===== src/rtl/if_id_buffer.sv =====
// rtl/if_id_buffer.sv - IF/ID pipeline buffer with flush and stall counter.
// Define IF_ID_SKID_EN to add a skid entry that makes in_ready a pure register output.
`timescale 1ns/1ps
module if_id_buffer #(
  parameter int ADDR_W = 8,
  parameter int INST_W = 8,
  parameter int CNT_W  = 16
) (
  input  logic              clk,
  input  logic              reset,
  input  logic              flush,
  input  logic              in_valid,
  output logic              in_ready,
  input  logic [ADDR_W-1:0] in_pc,
  input  logic [INST_W-1:0] in_inst,
  output logic              out_valid,
  input  logic              out_ready,
  output logic [ADDR_W-1:0] out_pc,
  output logic [ADDR_W-1:0] out_pc_next,
  output logic [INST_W-1:0] out_inst,
  output logic [CNT_W-1:0]  stall_cnt
);

  localparam logic [1:0] ST_EMPTY = 2'd0;
  localparam logic [1:0] ST_ONE   = 2'd1;
`ifdef IF_ID_SKID_EN
  localparam logic [1:0] ST_FULL  = 2'd2;
`endif

  logic [1:0]        state_q, state_d;
  logic [ADDR_W-1:0] main_pc_q, main_pc_d;
  logic [INST_W-1:0] main_inst_q, main_inst_d;
  logic [CNT_W-1:0]  stall_cnt_q, stall_cnt_d;
`ifdef IF_ID_SKID_EN
  logic [ADDR_W-1:0] skid_pc_q, skid_pc_d;
  logic [INST_W-1:0] skid_inst_q, skid_inst_d;
`endif
  logic              in_fire;
  logic              out_fire;

  assign out_valid = (state_q != ST_EMPTY);
`ifdef IF_ID_SKID_EN
  assign in_ready  = (state_q != ST_FULL);
`else
  assign in_ready  = !out_valid || out_ready;
`endif
  assign in_fire   = in_valid && in_ready;
  assign out_fire  = out_valid && out_ready;

  // Empty buffer presents zeros so decode sees a NOP.
  assign out_pc      = out_valid ? main_pc_q : '0;
  assign out_inst    = out_valid ? main_inst_q : '0;
  assign out_pc_next = out_pc + 1'b1;
  assign stall_cnt   = stall_cnt_q;

  always_comb begin
    state_d     = state_q;
    main_pc_d   = main_pc_q;
    main_inst_d = main_inst_q;
`ifdef IF_ID_SKID_EN
    skid_pc_d   = skid_pc_q;
    skid_inst_d = skid_inst_q;
`endif
    if (flush) begin
      state_d     = ST_EMPTY;
      main_pc_d   = '0;
      main_inst_d = '0;
`ifdef IF_ID_SKID_EN
      skid_pc_d   = '0;
      skid_inst_d = '0;
`endif
    end else begin
      case (state_q)
        ST_EMPTY: begin
          if (in_fire) begin
            state_d     = ST_ONE;
            main_pc_d   = in_pc;
            main_inst_d = in_inst;
          end
        end
        ST_ONE: begin
          if (in_fire && out_fire) begin
            main_pc_d   = in_pc;
            main_inst_d = in_inst;
`ifdef IF_ID_SKID_EN
          end else if (in_fire) begin
            state_d     = ST_FULL;
            skid_pc_d   = in_pc;
            skid_inst_d = in_inst;
`endif
          end else if (out_fire) begin
            state_d = ST_EMPTY;
          end
        end
`ifdef IF_ID_SKID_EN
        ST_FULL: begin
          if (out_fire) begin
            state_d     = ST_ONE;
            main_pc_d   = skid_pc_q;
            main_inst_d = skid_inst_q;
          end
        end
`endif
        default: state_d = ST_EMPTY;
      endcase
    end
  end

  always_comb begin
    stall_cnt_d = stall_cnt_q;
    if (out_valid && !out_ready && (stall_cnt_q != {CNT_W{1'b1}})) begin
      stall_cnt_d = stall_cnt_q + 1'b1;
    end
  end

  always_ff @(posedge clk) begin
    if (reset) begin
      state_q     <= ST_EMPTY;
      main_pc_q   <= '0;
      main_inst_q <= '0;
      stall_cnt_q <= '0;
`ifdef IF_ID_SKID_EN
      skid_pc_q   <= '0;
      skid_inst_q <= '0;
`endif
    end else begin
      state_q     <= state_d;
      main_pc_q   <= main_pc_d;
      main_inst_q <= main_inst_d;
      stall_cnt_q <= stall_cnt_d;
`ifdef IF_ID_SKID_EN
      skid_pc_q   <= skid_pc_d;
      skid_inst_q <= skid_inst_d;
`endif
    end
  end

endmodule


===== config.mk =====
export PLATFORM = ihp-sg13g2
export DESIGN_NAME = if_id_buffer
export DESIGN_NICKNAME = d
export VERILOG_FILES = /design/src/rtl/if_id_buffer.sv
export SDC_FILE = /design/constraint.sdc
export NUM_CORES = 1
export LEC_CHECK = 0
export BUFFER_PORTS_ARGS = -buffer_cell sg13g2_buf_2
export CAP_MARGIN = 10
export CORE_MARGIN = 17
export CORE_UTILIZATION = 30
export DETAILED_ROUTE_END_ITERATION = 8
export PLACE_DENSITY = 0.48
export SETUP_SLACK_MARGIN = 0.3
export SYNTH_ARGS = -nofsm -noshare
export SYNTH_HDL_FRONTEND = slang
export SYNTH_SLANG_ARGS = --single-unit

===== constraint.sdc =====
create_clock -name clk -period 1.91 [get_ports clk]
set_input_delay 0.382 -clock clk [delete_from_list [all_inputs] [get_ports clk]]
set_output_delay 0.382 -clock clk [all_outputs]
set_load 0.05 [all_outputs]

==> results of run 1 <==
==> critical path, delay by kind of cell (launching register included) <==
family / cells / cell delay (ns)
flip-flops: 1 / 0.21
buffers and inverters: 2 / 0.23
AND/OR/NAND/NOR: 3 / 0.33
XOR/XNOR: 1 / 0.11
==> state kept, by name, summed over array words and instances, names as in the netlist <==
signal and count:
main_pc_q 8, state_q 1, main_inst_q 8, stall_cnt 16
==> per-stage QoR <==
step / setup WS, ns / std cells / hold WS, ns / utilization (%)
detailed placement: 0.551 / 311 / 0.290 / 38.5
floorplan: 0.332 / 246 / 0.276 / -
finish: 0.420 / 332 / 0.300 / 40.6
global route: 0.308 / 332 / 0.293 / 40.6
global placement: 0.569 / 311 / 0.286 / 38.5
CTS: 0.316 / 327 / 0.301 / 40.0
==> cell type report <==
type | instances | share of cell area, %
timing repair buffer | 79 | 16.2
sequential | 33 | 37.7
multi-input combinational | 161 | 35.3
clock inverter | 7 | 0.883
inverter | 10 | 1.39
tie | 33 | 5.55
clock buffer | 9 | 3.03
==> where the power goes <==
group          internal, mW  switching, mW  total (mW)
Clock                 0.183          0.182       0.365
Combinational        0.0266         0.0481      0.0747
Sequential            0.949        0.00638       0.955
Total                  1.16          0.236        1.40
==> final timing paths <==
check,from,end,slack (ns)
worst min-delay path,main_inst_q[7]$_SDFFE_PP0P_,main_inst_q[7]$_SDFFE_PP0P_,0.30
worst max-delay path,main_pc_q[2]$_SDFFE_PP0P_,out_pc_next[6],0.42
worst min register to register,main_inst_q[7]$_SDFFE_PP0P_,main_inst_q[7]$_SDFFE_PP0P_,0.30
worst max register to register,stall_cnt[4]$_SDFFE_PP0P_,stall_cnt[9]$_SDFFE_PP0P_,0.68
==> metal layers <==
| metal | part of all wire, % | global-route usage [%] | up-vias |
|---|---|---|---|
| Metal3 | 49 | 8.67 | 12 |
| Metal1 | - | - | 938 |
| Metal5 | 0 | 0 | - |
| Metal4 | 0.43 | 0 | 0 |
| Metal2 | 51 | 12.3 | 705 |
==> repair_timing <==
action,in CTS,in global routing
gates resized for setup,0,8
setup buffers,0,5
hold buffers,0,0
endpoints found under the setup margin,0,3
==> cell usage after synthesis (all sizes together) (2+ instances only) <==
| library cell | count |
|---|---|
| mux2 | 5 |
| nand2 | 43 |
| a21oi | 30 |
| nor2b | 5 |
| nand4 | 4 |
| dfrbpq | 33 |
| nor4 | 4 |
| and4 | 3 |
| o21ai | 5 |
| xor2 | 3 |
| nor3 | 9 |
| or3 | 2 |
| nor2 | 12 |
| buf | 9 |
| and2 | 22 |
| nand3 | 7 |
| xnor2 | 4 |
| inv | 10 |
==> cells by family (layout without fill, tap and decap cells) <==
| kind of cell | Yosys count | after routing | share of synthesized area, % |
|---|---|---|---|
| simple gates | 113 | 113 | 30.5 |
| compound gates | 36 | 36 | 10.1 |
| flops | 33 | 33 | 49.3 |
| buf+inv | 19 | 105 | 4.04 |
| xor+xnor | 7 | 7 | 3.10 |
| mux | 5 | 5 | 2.77 |
| other cells | 1 | 33 | 0.221 |
==> metrics.cfg, run 1 <==
[worst_setup_path]
critPathRequiredTime_ns = 1.53
r2r_cells = 4
critPathSlowestCell = dfrbpq_2
worst_setup_path_start_kind = flip-flop
crit_chain = nand4_1, buf_1, nor2_1, xor2_1, and2_1, buf_4
cp.arrival_ns = 1.11
max_stage_delay_ns = 0.21
critPathMaxFanout = 5
criticalPathCategory = flip-flop to output port
end_kind = output port

[yosys]
synth_top_cell_area_share_pct = 49.3
synth.cell_area_um2 = 3280
ys_ff_latch = 33
synth_seq_area_share_pct = 49.3
synthCells = 214
synth_area_per_cell_um2 = 15.3
netlist.top_cell.by_area = dfrbpq_1
yosys_most_used_dff = dfrbpq_1
yosysUniqueCellTypes = 27
synth_area_leaders = dfrbpq_1 (49%), nand2_1 (9.5%), a21oi_1 (8.3%)
yosys_warnings = 1

[grt]
grt_pass1_wl_mm = 10.9
grt_pass1_vias = 1815
antenna_found_initial = 0
grt_use_total_pct = 5.15
grt_start_max_net_pins = 9
grt_overflow = 0

[finish]
nets = 348
final_common_cell = buf_2
area_growth_pct = 31.6
ff_latch_area_um2 = 1630
fill_cells = 732
drive_above_1_share_pct = 24.7
n_antenna_cell = 0
multi_input_area_um2 = 1520
final_area_um2 = 4310
final_cell_mix = buf_2 (61), nand2_1 (43), tiehi (33), a21oi_1 (30), dfrbpq_1 (28)

[drt]
firstDrtPassIters = 4
avgViaCountPerCell = 4.98
wl_per_cell_um = 21.0
metal3_length_mm = 3.38
num_vias = 1655
drtIter0Drc = 84
routed_wl_mm = 6.97
wl_metal4_um = 30
metal2_length_mm = 3.56
drc = 0
antenna_left = 0

[pwr]
finalPower_mw = 1.40
p_leak_nw = 399
irDropWorstVdd_mv = 4.45
power_density_nw_per_um2 = 323

[floorplan]
die-area_um2 = 19200
core_area_um2 = 10600
die_w_um = 139
fp.dieH_um = 139
initial_core_util_pct = 30.8
n_tap_cell = 0
ios = 63
rows = 27

[cts]
cts_buffer_depth = 2
cts_tree = done
cts_buffers = 9
cts_root_buf = buf_4
cts_max_level = 3
clk_pin_slew_worst_paths_ns = 0.04
cts.sinks = 33
insertion_delay_ns = 0.23

[sta]
fin_crit_ns = 1.49
worst_pin_slew_ns = 0.277
finClkSkew_ns = 0.00524
fmax_mhz = 671
slew_headroom_pct = 89.0
period_share_pct = 78.0
drv_fanout = 0
rsz0062_at_grt = no
setup_tns_ns = 0
final-setup-viol-count = 0
slew_viol_final = 0
finalHoldViolations = 0

[hold_path]
hold_path_depth = 2
min_path_type = flip-flop to flip-flop

[place]
dpl.hpwl_mm = 5.47
gp_congestion = 0.498
portBuffers = 62
placed_area_um2 = 4090

[run]
maxCapViolations = 0

[outcome]
outcome = finished clean

Note: power is estimated with default switching activity, not from simulation.
==> inputs of run 2 (changes only) <==
==> constraint.sdc (replaced) <==
create_clock -name clk -period 1.4 [get_ports clk]
set_input_delay 0.28 -clock clk [delete_from_list [all_inputs] [get_ports clk]]
set_output_delay 0.28 -clock clk [all_outputs]
set_load 0.05 [all_outputs]
==> run 2 against run 1 <==
First-iteration DRC count is 23% higher; die area unchanged; total power grew 41%; wire length up 8.0%; hold slack got worse by 0.096 ns; clock power increased by 36%; clock-buffer cell count unchanged; clock skew down 0.0011 ns; critical endpoint is now out_pc_next[4]; largest cell class is now buffers; largest power group unchanged; highest routed layer unchanged.
==> metrics.cfg, run 2 (synthesis results as in run 1) <==
[floorplan]
ios = 63  ; unchanged
core_area_um2 = 10600  ; unchanged
fp.dieH_um = 139  ; unchanged
die-area_um2 = 19200  ; unchanged
n_tap_cell = 0  ; unchanged
die_w_um = 139  ; unchanged
initial_core_util_pct = 30.8  ; unchanged
rows = 27  ; unchanged

[sta]
fin_crit_ns = 1.31
finalHoldViolations = 0  ; unchanged
slew_viol_final = 0  ; unchanged
rsz0062_at_grt = yes
drv_fanout = 0  ; unchanged
final-setup-viol-count = 0  ; unchanged
slew_headroom_pct = 93.2  ; +4.2 points
period_share_pct = 93.9
finClkSkew_ns = 0.00414  ; -0.00111 ns
setup_ws_ns = 0.0856  ; -0.334 ns
worst_pin_slew_ns = 0.171  ; -0.106 ns
setup_tns_ns = 0  ; unchanged
fmax_mhz = 761

[cts]
cts_max_level = 3  ; unchanged
cts.sinks = 33  ; unchanged
clk_pin_slew_worst_paths_ns = 0.04  ; about the same
insertion_delay_ns = 0.23  ; about the same
cts_tree = done
cts_buffers = 9  ; unchanged
cts_root_buf = buf_4
cts_buffer_depth = 2  ; unchanged
cts_hold_buf = 0  ; unchanged

[pwr]
p_leak_nw = 366  ; -8.3%
finalPower_mw = 1.97  ; +41%
switching_share_pct = 16.9  ; about the same
p_comb_share_pct = 8.8  ; +3.4 points
power_density_nw_per_um2 = 362  ; +12%
p_sw_uw = 334  ; +41%
power_frac_seq_pct = 66.1  ; -2.4 points
p_int_mw = 1.64  ; +41%
irDropWorstVdd_mv = 2.46  ; -45%
p_clk_share_pct = 25.1  ; -1.1 points

[run]
maxCapViolations = 0  ; unchanged

[place]
portBuffers = 62  ; unchanged
post-place-ws_ns = 0.162  ; -0.389 ns
dpl.hpwl_mm = 5.53  ; +1.2%
gp_congestion = 0.497  ; -0.28%
placed_area_um2 = 4160  ; +1.8%

[worst_setup_path]
critPathMaxFanout = 3  ; -2
end_kind = output port
criticalPathCategory = flip-flop to output port
worst_setup_path_start_kind = flip-flop
critPathRequiredTime_ns = 1.12  ; -0.41 ns
cp.arrival_ns = 1.03  ; -0.08 ns

[finish]
ff_latch_area_um2 = 1650  ; +1.6%
multi_input_area_um2 = 1650  ; +8.1%
nets = 375  ; +7.8%
drive_above_1_share_pct = 40.9  ; +16 points
largest_reg_flops = 16  ; unchanged
final_common_cell = buf_2
fill_cells = 645  ; -12%
final_area_um2 = 5450  ; +26%
n_antenna_cell = 0  ; unchanged
final_cell_mix = buf_2 (42), buf_8 (39), nand2_1 (35), tiehi (33), a21oi_1 (26)
area_growth_pct = 66.1

[grt]
grt_pass1_wl_mm = 11.5  ; +5.5%
grt_overflow = 0  ; unchanged
grt_use_total_pct = 5.37  ; +0.22 points
grt_pass1_vias = 1885  ; +3.9%
grt_start_max_net_pins = 9  ; unchanged
antenna_found_initial = 0  ; unchanged

[drt]
firstDrtPassIters = 4  ; unchanged
metal2_length_mm = 4.16  ; +17%
drc = 0  ; unchanged
avgViaCountPerCell = 5.01  ; +0.47%
wl_per_cell_um = 21.0  ; -0.16%
antenna_left = 0  ; unchanged
wl_metal4_um = 2  ; -93%
num_vias = 1798  ; +8.6%
metal3_length_mm = 3.37  ; -0.50%
routed_wl_mm = 7.53  ; +8.0%
drtIter0Drc = 103  ; +23%

[hold_path]
min_path_type = input port to flip-flop

[outcome]
outcome = finished clean

[run 2: worst paths after layout]
kind | startpoint | endpoint | slack (ns) | depth (start not counted)
hold reg to reg | main_inst_q[0]$_SDFFE_PP0P_ | main_inst_q[0]$_SDFFE_PP0P_ | 0.30 | 2
hold / removal | reset | stall_cnt[5]$_SDFFE_PP0P_ | 0.20 | 2
setup / recovery | main_pc_q[0]$_SDFFE_PP0P_ | out_pc_next[4] | 0.09 | 7
setup reg to reg | state_q[0]$_SDFFE_PP0P_ | stall_cnt[9]$_SDFFE_PP0P_ | 0.22 | 7
[run 2: power by group through the flow]
stage / sequential, mW / combinational, mW / clock, mW
global placement: 1.32 / 0.102 / 0
floorplan: 1.32 / 0.0580 / 0
finish: 1.30 / 0.173 / 0.495
CTS: 1.30 / 0.120 / 0.518
detailed placement: 1.32 / 0.102 / 0
global route: 1.30 / 0.188 / 0.561
[run 2: final cells by class]
class                      instances  area share (%)
timing repair buffer             106            30.8
sequential                        33            30.3
multi-input combinational        161            30.2
tie                               33            4.40
clock buffer                       9            2.40
inverter                          10            1.13
clock inverter                     7           0.700
[run 2: worst max-delay path, stage by stage (launching register included)]
cell and delay, ns:
dfrbpq_2 0.20, nand4_1 0.10, buf_2 0.11, buf_1 0.07
buf_1 0.07, xnor2_1 0.06, and2_1 0.11, buf_8 0.09
[run 2: what timing repair did]
action / CTS / global route
resized for setup: 39 / 76
setup endpoints to repair: 33 / 52
pin swaps: 12 / 21
setup buffers: 14 / 17
[run 2: through the flow]
step                cells  utilization (%)  hold WS [ns]
floorplan             246                -         0.276
global placement      312             39.1         0.287
detailed placement    312             39.1         0.291
global route          359             51.2         0.192
finish                359             51.2         0.204
CTS                   342             44.2         0.195
[run 2: per-layer routing]
| metal | global-route usage, % | share of wire (%) | up-vias |
|---|---|---|---|
| Metal3 | 8.94 | 45 | 2 |
| Metal5 | 0 | 0 | - |
| Metal4 | 0 | 0.027 | 0 |
| Metal1 | - | - | 999 |
| Metal2 | 13.0 | 55 | 797 |
==> inputs of run 3 (changes only) <==
--- a/config.mk
+++ b/config.mk
@@ -7,10 +7,12 @@
 export LEC_CHECK = 0
 export BUFFER_PORTS_ARGS = -buffer_cell sg13g2_buf_2
 export CAP_MARGIN = 10
+export CELL_PAD_IN_SITES_DETAIL_PLACEMENT = 0
+export CELL_PAD_IN_SITES_GLOBAL_PLACEMENT = 1
 export CORE_MARGIN = 17
 export CORE_UTILIZATION = 30
 export DETAILED_ROUTE_END_ITERATION = 8
-export PLACE_DENSITY = 0.48
+export PLACE_DENSITY = 0.61
 export SETUP_SLACK_MARGIN = 0.3
 export SYNTH_ARGS = -nofsm -noshare
 export SYNTH_HDL_FRONTEND = slang
==> run 3 against run 2 <==
Largest power group unchanged; critical path depth fell by 1; largest cell class is now multi-input gates; first-iteration DRC count fell by 14%; highest routed layer unchanged; clock skew fell by 0.00095 ns; global-route usage barely moved; worst setup slack got worse by 0.074 ns.
==> metrics.cfg, run 3 (synthesis results as in run 1) <==
[finish]
fin_util_pct = 53.2  ; +2.0 points
final_area_um2 = 5660  ; +3.9%
nets = 389  ; +3.7%
drive_above_1_share_pct = 48.3  ; +7.3 points
final_cell_mix = buf_2 (50), tiehi (33), buf_8 (33), buf_1 (30), nand2_1 (26)
fin_cells = 373  ; +3.9%
final_common_cell = buf_2
n_antenna_cell = 0  ; unchanged
largest_reg_flops = 16  ; unchanged
area_growth_pct = 72.6

[floorplan]
core_area_um2 = 10600  ; unchanged
initial_core_util_pct = 30.8  ; unchanged
die-area_um2 = 19200  ; unchanged
ios = 63  ; unchanged
rows = 27  ; unchanged
n_tap_cell = 0  ; unchanged
die_w_um = 139  ; unchanged
fp.dieH_um = 139  ; unchanged

[sta]
fin_crit_ns = 1.39  ; +0.0741 ns
finalHoldViolations = 0  ; unchanged
slew_headroom_pct = 89.9  ; -3.3 points
setup_tns_ns = 0  ; unchanged
slew_viol_final = 0  ; unchanged
rsz0062_at_grt = yes
holdWs_ns = 0.228  ; +0.0238 ns
drv_fanout = 0  ; unchanged
worst_pin_slew_ns = 0.253  ; +0.0819 ns
fmax_mhz = 720  ; -5.3%
period_share_pct = 99.2  ; +5.3 points
finClkSkew_ns = 0.00319  ; -0.000948 ns
final-setup-viol-count = 0  ; unchanged

[pwr]
power_density_nw_per_um2 = 351  ; -3.1%
switching_share_pct = 17.2  ; +0.29 points
p_sw_uw = 342  ; +2.3%
p_leak_nw = 354  ; -3.2%
p_int_mw = 1.64  ; +0.25%
p_clk_share_pct = 24.9  ; -0.2 points
irDropWorstVdd_mv = 6.96  ; +180%
power_frac_seq_pct = 65.7  ; -0.4 points
p_comb_share_pct = 9.4  ; +0.6 points

[grt]
grt_use_total_pct = 5.41  ; +0.042 points
antenna_found_initial = 0  ; unchanged
grt_overflow = 0  ; unchanged
grt_pass1_vias = 1854  ; -1.6%
grt_start_max_net_pins = 9  ; unchanged
grt_pass1_wl_mm = 11.5  ; -0.50%

[place]
gp_congestion = 0.483  ; -2.7%
dpl.hpwl_mm = 5.54  ; +0.15%
dp.cells = 312  ; unchanged
placed_area_um2 = 4160  ; unchanged
portBuffers = 62  ; unchanged

[worst_setup_path]
cp.arrival_ns = 1.11  ; +0.08 ns
max_stage_delay_ns = 0.19  ; about the same
criticalPathCategory = flip-flop to output port
end_kind = output port
critPathSlowestCell = dfrbpq_2
critPathRequiredTime_ns = 1.12  ; about the same
path_buf_inv = 2  ; -2
crit_family = simple AND/OR/NAND/NOR gates
worst_setup_path_start_kind = flip-flop
critPathMaxFanout = 2  ; -1
crit_chain = nand4_1, buf_1, nor2_2, nand3_1, xnor2_1, buf_8

[drt]
num_vias = 1820  ; +1.2%
drc = 0  ; unchanged
antenna_left = 0  ; unchanged
firstDrtPassIters = 4  ; unchanged
avgViaCountPerCell = 4.88  ; -2.6%
wl_per_cell_um = 21.0  ; +0.27%
drtIter0Drc = 89  ; -14%
routed_wl_mm = 7.84  ; +4.2%

[run]
maxCapViolations = 0  ; unchanged

[cts]
cts_buffer_depth = 2  ; unchanged
cts_buffers = 9  ; unchanged
cts_root_buf = buf_4
cts.sinks = 33  ; unchanged
clk_pin_slew_worst_paths_ns = 0.04  ; about the same
insertion_delay_ns = 0.22  ; about the same
cts_max_level = 3  ; unchanged
cts_tree = done
cts_hold_buf = 0  ; unchanged

[outcome]
outcome = finished clean

[hold_path]
min_path_type = input port to flip-flop

## run 3: changes by cell type in the layout (fill, tap and decap cells not counted), sizes merged
cell,before,now
buf,115,129
## run 3: worst reg2reg max path, stage delays in order (launching register included)
cell and delay [ns]:
dfrbpq_2 0.20, buf_2 0.08, buf_8 0.07, nor2b_2 0.13, inv_4 0.07, or3_2 0.22
buf_2 0.10, nor3_2 0.07, mux2_1 0.17
## run 3: power by group through the flow
| stage | clock network, mW | registers (mW) | logic, mW |
|---|---|---|---|
| floorplan | 0 | 1.32 | 0.0580 |
| detailed placement | 0 | 1.32 | 0.102 |
| CTS | 0.517 | 1.30 | 0.121 |
| finish | 0.494 | 1.30 | 0.185 |
| global placement | 0 | 1.32 | 0.104 |
| global route | 0.566 | 1.30 | 0.201 |
## run 3: area by class of cell
type	count	area (µm²)
clock buffers	9	131
clock inverters	7	38.1
fillers	631	4970
inverters	10	61.7
multi-input cells	161	1800
flip-flops and latches	33	1650
tie cells	33	240
repair buffers	120	1740
## run 3: layer usage
| layer | up-vias | wire length [µm] | GRT usage, % |
|---|---|---|---|
| Metal1 | 1026 | - | - |
| Metal3 | 17 | 3350 | 8.74 |
| Metal4 | 0 | 96 | 0 |
| Metal5 | - | 0 | 0 |
| Metal2 | 777 | 4400 | 13.5 |
## run 3: through the flow
stage	setup slack (ns)	total power [mW]
floorplan	0.146	1.38
global placement	0.176	1.42
detailed placement	0.150	1.42
CTS	0.0676	1.94
global route	-0.0995	2.07
finish	0.0115	1.98
## run 3: worst paths after layout
| check | from | end | slack, ns | cells past startpoint |
|---|---|---|---|---|
| max | main_pc_q[3]$_SDFFE_PP0P_ | out_pc_next[7] | 0.01 | 6 |
| min reg2reg | main_inst_q[4]$_SDFFE_PP0P_ | main_inst_q[4]$_SDFFE_PP0P_ | 0.30 | 2 |
| max reg2reg | state_q[0]$_SDFFE_PP0P_ | stall_cnt[12]$_SDFFE_PP0P_ | 0.16 | 8 |
| min | in_inst[1] | main_inst_q[1]$_SDFFE_PP0P_ | 0.23 | 3 |
## run 3: what timing repair did
| item | 4_1_cts | 5_1_grt |
|---|---|---|
| pin swaps | 11 | 45 |
| setup buffers | 20 | 25 |
| endpoints found under the setup margin | 39 | 52 |
| hold endpoints to repair | 0 | 0 |
| gates resized for setup | 36 | 109 |
